===== config.mk =====
export PLATFORM = ihp-sg13g2
export DESIGN_NAME = regfile_access_ctrl
export DESIGN_NICKNAME = d
export VERILOG_FILES = /design/src/rtl/regfile_access_ctrl.sv
export SDC_FILE = /design/constraint.sdc
export NUM_CORES = 1
export LEC_CHECK = 0
export BUFFER_PORTS_ARGS = -buffer_cell sg13g2_buf_2
export CORE_MARGIN = 20
export CORE_UTILIZATION = 45
export CTS_CLUSTER_SIZE = 8
export DETAILED_ROUTE_END_ITERATION = 10
export GPL_TIMING_DRIVEN = 0
export PLACE_DENSITY_LB_ADDON = 0.1
export SYNTH_ARGS = -nofsm -noshare
export SYNTH_HDL_FRONTEND = slang
export SYNTH_SLANG_ARGS = --single-unit

===== constraint.sdc =====
create_clock -name clk -period 4.05 [get_ports clk]
set_clock_uncertainty 0.1 [all_clocks]
set_input_delay 0.81 -clock clk [delete_from_list [all_inputs] [get_ports clk]]
set_output_delay 0.81 -clock clk [all_outputs]
set_load 0.1 [all_outputs]

===== src/rtl/regfile_access_ctrl.sv =====
// Initiator-side controller for a 32x32 register file with one shared R_W port.
// Each request runs a read phase, an optional write phase, then a response phase.
module regfile_access_ctrl #(
  parameter int DATA_W       = 32,
  parameter int ADDR_W       = 5,
  parameter int ZERO_PROTECT = 1
) (
  input  logic              clk,
  input  logic              rst,
  input  logic              req_valid,
  output logic              req_ready,
  input  logic [ADDR_W-1:0] req_rs,
  input  logic [ADDR_W-1:0] req_rt,
  input  logic [ADDR_W-1:0] req_rd,
  input  logic              req_we,
  input  logic [DATA_W-1:0] req_wdata,
  output logic              rsp_valid,
  input  logic              rsp_ready,
  output logic [DATA_W-1:0] rsp_rs_data,
  output logic [DATA_W-1:0] rsp_rt_data,
  output logic              rf_r_w,
  output logic [ADDR_W-1:0] rf_reg1,
  output logic [ADDR_W-1:0] rf_reg2,
  output logic [ADDR_W-1:0] rf_address,
  output logic [DATA_W-1:0] rf_data_in,
  input  logic [DATA_W-1:0] rf_data_out_1,
  input  logic [DATA_W-1:0] rf_data_out_2
);

  typedef enum logic [1:0] {IDLE, RD, WR, RSP} state_t;

  state_t            state_reg;
  logic [ADDR_W-1:0] rd_reg;
  logic              we_reg;
  logic [DATA_W-1:0] wdata_reg;
  logic              write_en;

  // Writes to r0 are dropped on the port but the transaction still completes.
  assign write_en = we_reg && !((ZERO_PROTECT != 0) && (rd_reg == '0));

  always_ff @(posedge clk or posedge rst) begin
    if (rst) begin
      state_reg   <= IDLE;
      req_ready   <= 1'b0;
      rsp_valid   <= 1'b0;
      rsp_rs_data <= '0;
      rsp_rt_data <= '0;
      rf_r_w      <= 1'b0;
      rf_reg1     <= '0;
      rf_reg2     <= '0;
      rf_address  <= '0;
      rf_data_in  <= '0;
      rd_reg      <= '0;
      we_reg      <= 1'b0;
      wdata_reg   <= '0;
    end else begin
      case (state_reg)
        IDLE: begin
          if (req_valid && req_ready) begin
            // rf_reg1/rf_reg2 double as the latched rs/rt for the whole transaction.
            rf_reg1   <= req_rs;
            rf_reg2   <= req_rt;
            rd_reg    <= req_rd;
            we_reg    <= req_we;
            wdata_reg <= req_wdata;
            req_ready <= 1'b0;
            state_reg <= RD;
          end else begin
            req_ready <= 1'b1;
          end
        end
        RD: begin
          // Operands are captured before any write, giving read-before-write semantics.
          rsp_rs_data <= rf_data_out_1;
          rsp_rt_data <= rf_data_out_2;
          if (write_en) begin
            rf_r_w     <= 1'b1;
            rf_address <= rd_reg;
            rf_data_in <= wdata_reg;
            state_reg  <= WR;
          end else begin
            rsp_valid <= 1'b1;
            state_reg <= RSP;
          end
        end
        WR: begin
          rf_r_w     <= 1'b0;
          rf_address <= '0;
          rf_data_in <= '0;
          rsp_valid  <= 1'b1;
          state_reg  <= RSP;
        end
        RSP: begin
          if (rsp_ready) begin
            rsp_valid <= 1'b0;
            req_ready <= 1'b1;
            state_reg <= IDLE;
          end
        end
        default: state_reg <= IDLE;
      endcase
    end
  end

endmodule


# [Yosys cells after proc, flatten, opt, wreduce, memory -nomap -nowiden]
# Index checks and enable logic that the tools add are counted.
[classes] n_reduce_logical=13 eq_ne=7 n_mux=16
[op_table] operator="$pmux W32 S2" count=1
[op_table] operator="$mux W32" count=1
[op_table] operator="$pmux W5 S2" count=1
[op_table] operator="$ne A2 B2 Y1 const B" count=4
[op_table] operator="$pmux W2 S4" count=1
[op_table] operator="$reduce_and A2 Y1" count=4
[op_table] operator="$mux W1" count=6
[op_table] operator="$logic_not A5 Y1" count=1
[op_table] operator="$mux W5" count=1
[op_table] operator="$eq A2 B2 Y1 const B" count=2
[op_table] operator="$mux W2" count=2
[op_table] operator="$pmux W1 S2" count=2
[op_table] operator="$reduce_bool A2 Y1" count=2
[op_table] operator="$pmux W1 S3" count=1
[op_table] operator="$reduce_and A3 Y1" count=1
[op_table] operator="$reduce_bool A3 Y1" count=1
[op_table] operator="$eq A2 B1 Y1 const B" count=1
[op_table] operator="$logic_and A1 B1 Y1" count=2
[op_table] operator="$logic_not A2 Y1" count=1
[op_table] operator="$logic_not A1 Y1" count=1
[word_totals] out_inout_bits=114 word_cells=49 regBits=154 inputBits=116

# [Logic depth before layout (Yosys ltp)]
# Gate-level depths: netlist of run 1.
[logic_depth] ltp_word=5 mapped_depth=7

# [Least setup slack after synthesis of run 1]
# OpenSTA, ideal clock, no wires.
[synth_timing] path_type="in2reg" start="input port req_valid" end="register rf_reg1[0]" t_required_ns=3.824 setup_ns=0.126 stages=5 setup_slack_ns=2.520 arrival_time_ns=1.304 path_cell_list="and3_1 > buf_8 > buf_16 > buf_16 > mux2_1"
[synth_between] elab_chain_len=2
[synth_lines] element="start, declared" line_no="10" rtl="input logic req_valid,"
[synth_lines] element="$logic_and A1 B1 Y1" line_no="59" rtl="if (req_valid && req_ready) begin"
[synth_lines] element="$reduce_and A2 Y1 (no source line)"
[synth_lines] element="end signal, assigned" line_no="61" rtl="rf_reg1 <= req_rs;"
[synth_lines] element="end, declared" line_no="22" rtl="output logic [ADDR_W-1:0] rf_reg1,"
# Every way passes these cells.
# A chain may end at the register's enable or synchronous reset.

# [Final worst setup path of run 1]
[layout_timing] start="input port req_valid" end="register rf_reg2[3]"
[layout_between] elab_chain_len=2
[layout_lines] element="$logic_and A1 B1 Y1" line_no="59"
[layout_lines] element="$reduce_and A2 Y1 (no source line)"
[layout_lines] element="end signal, assigned" line_no="62" rtl="rf_reg2 <= req_rt;"
[layout_lines] element="end, declared" line_no="23" rtl="output logic [ADDR_W-1:0] rf_reg2,"
# Every way passes these cells.

==> run summary, run 1 <==
worst min path class - reg -> reg
Max-Cap Viols - 0
placed cell areas - 14680 sq um
fin crit period - 1.858 ns
Slew Viols, Final - 0
Area Growth Syn to Fin - 33.29%
count leader, synth - dfrbpq_1
Post-Layout Cell Count - 826
Ant. Diodes - 0
CTS H-tree lvls - 5
Post-route DRC - 0
fin nets - 938
unrepaired setup endpoints after global routing - no
crit path capture type - flop
Worst Setup Slack, final - 2.192 ns
setup_tns - 0 ns
total track usage - 8.980%
post-route ant nets - 0
Cell Area, Synth - 12160 sq um
Metal4 routed WL - 112 um
Setup Buffers After CTS - 0
CTS clk-pin slew, worst paths - 0.02 ns
switching part of the total - 36.12%
crit start category - input pin
grt total ovfl - 0
Crit Path Category - in -> reg
worst slew pin tran - 0.3122 ns
initial antenna violation count - 0
CTS tree - done
1st-iter DRT viols - 156
post-synthesis register bit count - 154
fraction of layout cells with a size suffix above 1 - 38.74%
Max stage delay on crit path - 0.26 ns
R2R setup slack - 2.33 ns
clock root cell - buf_8
I/O pin total - 230
Mapped Nets - 598
power per cell area - 498.6 nW/um^2
Yosys top cell area share - 62.02%
CP max-delay cell - buf_1
simple-gate share of the synthesized area - 6.384%
Core Rows - 42
CTS max path bufs - 3
CTS sink count - 154
Data arrival, critical path - 2.01 ns
status - finished, violations left
Final GP Congestion - 0.5909
Syn Area/Cell - 25.24 sq um
Top Layer Used - Metal5
Core ar. - 26060 sq um
Leakage - 759.7 nW
cell count after synthesis - 482
cts bufs inserted - 49
Metal2 Wirelength - 14850 um
largest area contributor in the netlist - dfrbpq_1
Clk Latency, worst-skew pair - 0.37 ns
largest net degree at the start of global routing - 17
VDD IR max - 0.004005 V
power share of the clock group - 20.9%
Die X - 204.4 um
# setup viols final - 0
post-synthesis mux area share - 16.86%
Compound-Gate Fraction of Synth Area - 7.339%
Hold Violations, Final - 0
final worst path period share - 45.88%
commonest register cell after synthesis - dfrbpq_1
violated checks - max-fanout violations
Port Buf Inserts - 229
placed insts - 771
post-place setup slack - 1.796 ns
Fmax - 0.5382 GHz
Post-CTS Hold Buffers - 0
cell area after layout - 16210 sq um
top cells by area, synth - dfrbpq_1 62%, mux2_1 17%, buf_8 5.6%, nand3_1 5.1%, a21o_1 3.9%
worst-path fanout max - 8
die area - 41780 sq um
Req. time, crit path - 4.20 ns
Slew HR - 87.55%
worst path cell trace - buf_2, and3_1, buf_8, buf_16, buf_1, buf_16, buf_1, mux2_1
most instantiated cells after synthesis - 154 x dfrbpq_1, 113 x mux2_1, 68 x nand3_1
DR pass1 iterations - 4
XOR/XNOR Fraction of Synth Area - 0%
DR vias/cell - 5.833
PostCTS Resize Cnt - 0
Metal3 WL - 13120 um
first-pass GRT wire length - 41740 um
Util after Layout - 62.21%
WL/cell - 33.99 um
drt total wl - 28080 um
routed via count - 4818
tap cells - 0
sw power - 0.002920 W
largest family of logic cells by synthesized area - multiplexers
Comb pwr share - 39.8%
Ys Warns - 1
P_int - 0.005164 W
die span in y - 204.4 um
synth unique cells - 22
Reg power frac - 39.3%
max-fanout violation count - 1
part of the Yosys area used for sequential elements - 62.02%
Initial Util - 46.67%
dpl hpwl - 22190 um
vias in the first global route - 5499
metal layers:
| metal | track usage [%] | vias to the layer above |
|---|---|---|
| Metal1 | - | 2531 |
| Metal2 | 21.54 | 2251 |
| Metal3 | 15.05 | 34 |
| Metal4 | 0.02113 | 2 |
| Metal5 | 0 | - |
per-stage QoR:
step	power, W	hold WS, ns
finish	0.008085	0.2142
floorplan	0.005698	0.1990
CTS	0.008140	0.2168
global route	0.008382	0.2233
global placement	0.006339	0.2080
detailed placement	0.006435	0.2086
power by group through the flow:
stage                     registers, W  clock network (W)  logic, W
after floorplan                0.00465                  0   0.00105
after global placement         0.00320                  0   0.00314
after detailed placement       0.00319                  0   0.00325
after CTS                      0.00318            0.00171   0.00325
after global routing           0.00323            0.00178   0.00337
final                          0.00317            0.00169   0.00322
area by class of cell:
| type | instances | area [sq um] |
|---|---|---|
| multi-input cells | 281 | 3720 |
| repair buffers | 289 | 2513 |
| clock buffers | 49 | 1504 |
| inverters | 7 | 38.10 |
| flip-flops and latches | 154 | 7544 |
| plain buffers | 40 | 861.8 |
| fillers | 1273 | 9849 |
| clock inverters | 6 | 32.66 |
worst max-delay path: cells and delay by family:
family | cells | cell delay, ns
buffers and inverters | 6 | 0.85
muxes | 1 | 0.21
and+or+nand+nor | 1 | 0.13
cells in the final DEF (no fill, tap or decap), drive strengths merged, types with 3 or more instances in the layout:
| cell type | Yosys | routed |
|---|---|---|
| mux2 | 113 | 113 |
| nand2 | 8 | 8 |
| o21ai | 36 | 36 |
| buf | 40 | 378 |
| inv | 7 | 13 |
| nor2 | 3 | 3 |
| a21o | 37 | 37 |
| nand3 | 68 | 68 |
| dfrbpq | 154 | 154 |
| a21oi | 10 | 10 |
logic make-up after synthesis:
kind of cell           Yosys count
buffers and inverters           47
AND/OR/NAND/NOR                 85
flip-flops                     154
multiplexers                   113
AO/OA/AOI/OAI                   83
worst paths after layout:
path                         startpoint              to  cells past startpoint
setup reg to reg           state_reg[0]  rf_data_in[10]                      9
hold reg to reg              rf_reg2[1]      rf_reg2[1]                      1
min in group asynchronous           rst   rf_address[4]                      4
setup / recovery              req_valid      rf_reg2[3]                      8
hold / removal               rf_reg2[1]      rf_reg2[1]                      1
max in group asynchronous           rst  rsp_rs_data[9]                      6
Power figures use the tool's default switching activity.
==> inputs of run 2 (changes only) <==
- clock period: 4.05 -> 1.9 ns (I/O delays scaled with it)
==> run summary, run 2 (synthesized netlist as in run 1, its figures left out) <==
fraction of layout cells with a size suffix above 1 - 38.77% (was 38.74%)
fin nets - 940 (was 938)
PostCTS Resize Cnt - 0 (unchanged)
Fmax - 0.5932 GHz
final worst path period share - 88.72%
first-pass GRT wire length - 42310 um (was 41740 um)
1st-iter DRT viols - 154 (was 156)
worst-path fanout max - 8 (unchanged)
initial antenna violation count - 0 (unchanged)
Final GP Congestion - 0.5865 (was 0.5909)
Crit Path Category - reg -> reg (was in -> reg)
Min Hold Slack - 0.1021 ns (was 0.2142 ns)
max-fanout violation count - 1 (unchanged)
cell area after layout - 16230 sq um (was 16210 sq um)
status - finished, violations left (unchanged)
Core Rows - 42 (unchanged)
worst path bufs/invs - 7 (was 6)
Metal4 routed WL - 241 um (was 112 um)
Die X - 204.4 um (unchanged)
Ant. Diodes - 0 (unchanged)
die area - 41780 sq um (unchanged)
crit path capture type - flop (unchanged)
Slew HR - 86.59% (was 87.55%)
Max stage delay on crit path - 0.23 ns (was 0.26 ns)
Max-Cap Viols - 0 (unchanged)
CTS clk-pin slew, worst paths - 0.03 ns (was 0.02 ns)
crit start category - flop (was input pin)
Leakage - 756.9 nW (was 759.7 nW)
worst slew pin tran - 0.3364 ns (was 0.3122 ns)
CTS H-tree lvls - 5 (unchanged)
vias in the first global route - 5484 (was 5499)
DR vias/cell - 5.899 (was 5.833)
grt total ovfl - 0 (unchanged)
Clk Latency, worst-skew pair - 0.37 ns (about the same)
dpl hpwl - 22570 um (was 22190 um)
VDD IR max - 0.01056 V (was 0.004005 V)
Setup Buffers After CTS - 0 (unchanged)
CTS max path bufs - 3 (unchanged)
I/O pin total - 230 (unchanged)
Initial Util - 46.67% (unchanged)
CTS tree - done (unchanged)
Post-route DRC - 0 (unchanged)
worst min path class - in -> reg (was reg -> reg)
violated checks - max-fanout violations (unchanged)
unrepaired setup endpoints after global routing - no (unchanged)
post-route ant nets - 0 (unchanged)
CTS sink count - 154 (unchanged)
Core ar. - 26060 sq um (unchanged)
DR pass1 iterations - 4 (unchanged)
Area Growth Syn to Fin - 33.46% (was 33.29%)
total track usage - 9.054% (was 8.980%)
Data arrival, critical path - 1.84 ns (was 2.01 ns)
Worst path most repeated cell - buf_1
Post-CTS Hold Buffers - 0 (unchanged)
routed via count - 4884 (was 4818)
Metal2 Wirelength - 14910 um (was 14850 um)
clock root cell - buf_8 (unchanged)
critical path's top delay family - buffers and inverters (unchanged)
most common cell after layout, fill and taps aside - buf_2 (unchanged)
largest net degree at the start of global routing - 17 (unchanged)
placed cell areas - 14700 sq um (was 14680 sq um)
die span in y - 204.4 um (unchanged)
fin crit period - 1.686 ns
# setup viols final - 0 (unchanged)
drt total wl - 28330 um (was 28080 um)
Port Buf Inserts - 229 (unchanged)
setup_tns - 0 ns (unchanged)
Hold Violations, Final - 0 (unchanged)
Metal3 WL - 13170 um (was 13120 um)
Req. time, crit path - 2.05 ns (was 4.20 ns)
tap cells - 0 (unchanged)
CP max-delay cell - buf_1 (unchanged)
WL/cell - 34.21 um (was 33.99 um)
most frequent cells in the layout - 233 x buf_2, 154 x dfrbpq_1, 113 x mux2_1 (unchanged)
Slew Viols, Final - 0 (unchanged)
power per cell area - 1061 nW/um^2 (was 498.6 nW/um^2)
worst path cell trace - buf_4, buf_1, inv_1, nor2_2, buf_8, buf_1, buf_8, buf_1, a21o_1 (was buf_2, and3_1, buf_8, buf_16, buf_1, buf_16, buf_1, mux2_1)
cts bufs inserted - 49 (unchanged)
[run 2: cell type report]
| type | count | area (sq um) |
|---|---|---|
| timing repair buffer | 291 | 2527 |
| clock buffer | 49 | 1504 |
| clock inverter | 6 | 32.66 |
| sequential | 154 | 7544 |
| inverter | 7 | 43.55 |
| fill | 1277 | 9829 |
| multi-input combinational | 281 | 3720 |
| buffer | 40 | 861.8 |
[run 2: power by group]
group,internal [W],switching (W)
logic,0.00221,0.00465
registers,0.00630,0.000469
clock network,0.00250,0.00109
total,0.0110,0.00621
[run 2: worst paths after layout]
| check | from | to | slack, ns | depth (start not counted) |
|---|---|---|---|---|
| worst min-delay path | rf_data_out_2[4] | rsp_rt_data[4] | 0.10 | 2 |
| min in group asynchronous | rst | rsp_rt_data[22] | 0.54 | 4 |
| worst max-delay path | state_reg[0] | rf_data_in[9] | 0.21 | 9 |
| max in group asynchronous | rst | req_ready | 0.67 | 6 |
| worst max register to register | state_reg[0] | rf_data_in[9] | 0.21 | 9 |
| worst min register to register | rsp_rt_data[29] | rsp_rt_data[29] | 0.21 | 1 |
[run 2: layer usage]
layer,share of wire [%],GRT usage [%],vias up
Metal5,0,0,-
Metal4,0.85,0,0
Metal3,46,14.83,33
Metal2,53,22.18,2294
Metal1,-,-,2557
[run 2: metrics by stage]
step / power, W / utilization (%) / instances / setup slack [ns]
finish: 0.01722 / 62.29 / 828 / 0.2143
global route: 0.01787 / 62.29 / 828 / 0.1056
CTS: 0.01734 / 62.29 / 828 / 0.1994
detailed placement: 0.01372 / 56.39 / 773 / 0.09684
global placement: 0.01345 / 54.66 / 711 / 0.1318
floorplan: 0.01211 / - / 482 / 0.5401
[run 2: worst reg2reg max path: stages, from the launching register on]
cell      delay [ns]
dfrbpq_1        0.20
buf_4           0.11
buf_1           0.16
inv_1           0.11
nor2_2          0.09
buf_8           0.09
buf_1           0.23
buf_8           0.15
buf_1           0.18
a21o_1          0.15
==> inputs of run 3 (changes only) <==
- ABC_AREA: unset -> 1
==> run summary, run 3 <==
count leader, synth - dfrbpq_1 (unchanged)
grt total ovfl - 0 (unchanged)
CTS clk-pin slew, worst paths - 0.03 ns (about the same)
die span in y - 196.6 um (was 204.4 um)
Ys Warns - 1 (unchanged)
Reg power frac - 40.8% (was 39.3%)
power per cell area - 1111 nW/um^2 (was 1061 nW/um^2)
CTS max path bufs - 3 (unchanged)
WL/cell - 32.74 um (was 34.21 um)
total track usage - 8.629% (was 9.054%)
post-route ant nets - 0 (unchanged)
DR vias/cell - 5.509 (was 5.899)
fin nets - 882 (was 940)
clock root cell - buf_8 (unchanged)
I/O pin total - 230 (unchanged)
GRT Metal4 Usage - 0% (unchanged)
Leakage - 656.9 nW (was 756.9 nW)
routed via count - 4242 (was 4884)
worst-path fanout max - 8 (unchanged)
die area - 38650 sq um (was 41780 sq um)
CTS sink count - 154 (unchanged)
violated checks - max-fanout violations (unchanged)
Initial Util - 46.78% (was 46.67%)
Min Hold Slack - 0.09542 ns (was 0.1021 ns)
CP max-delay cell - dfrbpq_1 (was buf_1)
initial antenna violation count - 0 (unchanged)
Clk Latency, worst-skew pair - 0.37 ns (about the same)
Data arrival, critical path - 1.78 ns (was 1.84 ns)
crit start category - flop (unchanged)
Crit Path Category - reg -> reg (unchanged)
worst slew pin tran - 0.2863 ns (was 0.3364 ns)
Max stage delay on crit path - 0.22 ns (was 0.23 ns)
cell count after synthesis - 434 (was 482)
Post-CTS Hold Buffers - 0 (unchanged)
Mapped Nets - 550 (was 598)
most common cell after layout, fill and taps aside - buf_2 (unchanged)
GR Layer Usage Metal3 - 13.75% (was 14.83%)
Max-Cap Viols - 0 (unchanged)
CTS H-tree lvls - 5 (unchanged)
Fmax - 0.6115 GHz (was 0.5932 GHz)
Metal2 Resource Use GR - 21.64% (was 22.18%)
PostCTS Resize Cnt - 0 (unchanged)
VDD IR max - 0.01913 V (was 0.01056 V)
P_int - 0.01063 W (was 0.01101 W)
largest net degree at the start of global routing - 17 (unchanged)
worst path cell trace - nor2b_1, buf_2, nand2_2, nand2_2, buf_8, buf_1, buf_8, buf_1, nand2_1, nand2_1 (was buf_4, buf_1, inv_1, nor2_2, buf_8, buf_1, buf_8, buf_1, a21o_1)
cts bufs inserted - 49 (unchanged)
Yosys top cell area share - 68.37% (was 62.02%)
part of the Yosys area used for sequential elements - 68.37% (was 62.02%)
power share of the clock group - 21.5% (was 20.9%)
switching part of the total - 36.32% (was 36.07%)
CTS tree - done (unchanged)
post-synthesis register bit count - 154 (unchanged)
Post-route DRC - 0 (unchanged)
Comb pwr share - 37.7% (was 39.8%)
drt total wl - 25210 um (was 28330 um)
sw power - 0.006064 W (was 0.006212 W)
# setup viols final - 0 (unchanged)
Final GP Congestion - 0.6073 (was 0.5865)
Syn Area/Cell - 25.43 sq um (was 25.24 sq um)
crit path capture type - flop (unchanged)
Core ar. - 23590 sq um (was 26060 sq um)
vias in the first global route - 4772 (was 5484)
Port Buf Inserts - 229 (unchanged)
synth unique cells - 15 (was 22)
Core Rows - 40 (was 42)
Ant. Diodes - 0 (unchanged)
Slew HR - 88.58% (was 86.59%)
status - finished, violations left (unchanged)
R2R setup slack - 0.26 ns (was 0.21 ns)
most frequent cells in the layout - 243 x buf_2, 154 x dfrbpq_1, 111 x mux2_1 (was 233 x buf_2, 154 x dfrbpq_1, 113 x mux2_1)
final worst path period share - 86.08% (was 88.72%)
Cell Area, Synth - 11040 sq um (was 12160 sq um)
setup_tns - 0 ns (unchanged)
Worst Setup Slack, final - 0.2646 ns (was 0.2143 ns)
largest area contributor in the netlist - dfrbpq_1 (unchanged)
Req. time, crit path - 2.05 ns (about the same)
most instantiated cells after synthesis - 154 x dfrbpq_1, 111 x mux2_1, 83 x nand2_1 (was 154 x dfrbpq_1, 113 x mux2_1, 68 x nand3_1)
commonest register cell after synthesis - dfrbpq_1 (unchanged)
DR pass1 iterations - 4 (unchanged)
Util after Layout - 63.73% (was 62.29%)
fraction of layout cells with a size suffix above 1 - 39.87% (was 38.77%)
GRT Max-Usage Layer - Metal2 (unchanged)
post-place setup slack - 0.1131 ns (was 0.09684 ns)
dpl hpwl - 19880 um (was 22570 um)
tap cells - 0 (unchanged)
worst min path class - in -> reg (unchanged)
1st-iter DRT viols - 110 (was 154)
Hold Violations, Final - 0 (unchanged)
Slew Viols, Final - 0 (unchanged)
Area Growth Syn to Fin - 36.22% (was 33.46%)
Die X - 196.6 um (was 204.4 um)
unrepaired setup endpoints after global routing - no (unchanged)
Filler Cell Count - 1152 (was 1277)
first-pass GRT wire length - 36780 um (was 42310 um)
top cells by area, synth - dfrbpq_1 68%, mux2_1 18%, nand2_1 5.5%, nand3_1 3.1%, buf_8 1.3% (was dfrbpq_1 62%, mux2_1 17%, buf_8 5.6%, nand3_1 5.1%, a21o_1 3.9%)
fin crit period - 1.635 ns (was 1.686 ns)
max-fanout violation count - 1 (unchanged)
Setup Buffers After CTS - 0 (unchanged)
-- run 3: cell types whose count changed after synthesis, moves of 10 or more --
cell	delta
buf_2	+10
a21o_1	-37
nand3_1	-30
o21ai_1	-35
buf_8	-23
nand2_1	+75
-- run 3: worst paths after layout --
| kind | startpoint | to | depth (start not counted) |
|---|---|---|---|
| max reg2reg | state_reg[0] | rf_data_in[16] | 10 |
| max | state_reg[0] | rf_data_in[16] | 10 |
| min in group asynchronous | rst | rf_data_in[9] | 3 |
| min | req_rd[0] | rd_reg[0] | 3 |
| max in group asynchronous | rst | rsp_rt_data[11] | 6 |
| min reg2reg | rf_data_in[11] | rf_data_in[11] | 2 |
-- run 3: cells by family after synthesis --
logic type | Yosys count | share of synthesized area [%]
AOI/OAI and AO/OA | 5 | 0.4271
and+or+nand+nor | 133 | 9.487
DFF | 154 | 68.37
muxes | 111 | 18.25
buffers and inverters | 31 | 3.469
-- run 3: final cells by class --
type	count	area [sq um]	area share [%]
Multi-Input combinational cell	249	3108	20.68
Clock inverter	6	32.66	0.2173
Clock buffer	49	1504	10.01
Inverter	5	32.66	0.2173
Timing Repair Buffer	281	2455	16.33
Sequential cell	154	7544	50.19
Buffer	26	355.6	2.366
-- run 3: power groups by stage --
| stage | combinational (W) | clock (W) | sequential [W] |
|---|---|---|---|
| after detailed placement | 0.00634 | 0 | 0.00684 |
| after CTS | 0.00636 | 0.00363 | 0.00683 |
| final | 0.00629 | 0.00360 | 0.00681 |
| after global placement | 0.00618 | 0 | 0.00681 |
| after global routing | 0.00657 | 0.00377 | 0.00693 |
| after floorplan | 0.00163 | 0 | 0.0101 |
-- run 3: routing by layer --
layer   wire (um)  vias to the layer above
Metal5          0                        -
Metal4        291                        0
Metal3      11240                       32
Metal2      13680                     1938
Metal1          -                     2272
-- run 3: stage by stage --
step / instances / power [W] / area (sq um)
finish: 770 / 0.01670 / 15030
global route: 770 / 0.01728 / 15030
CTS: 770 / 0.01681 / 15030
detailed placement: 715 / 0.01318 / 13500
global placement: 663 / 0.01299 / 13120
floorplan: 434 / 0.01170 / 11040
-- run 3: critical path: cells and delay by family, from the launching register on --
family / cells / cell delay [ns]
buffers and inverters: 5 / 0.76
and+or+nand+nor: 5 / 0.43
DFF: 1 / 0.22
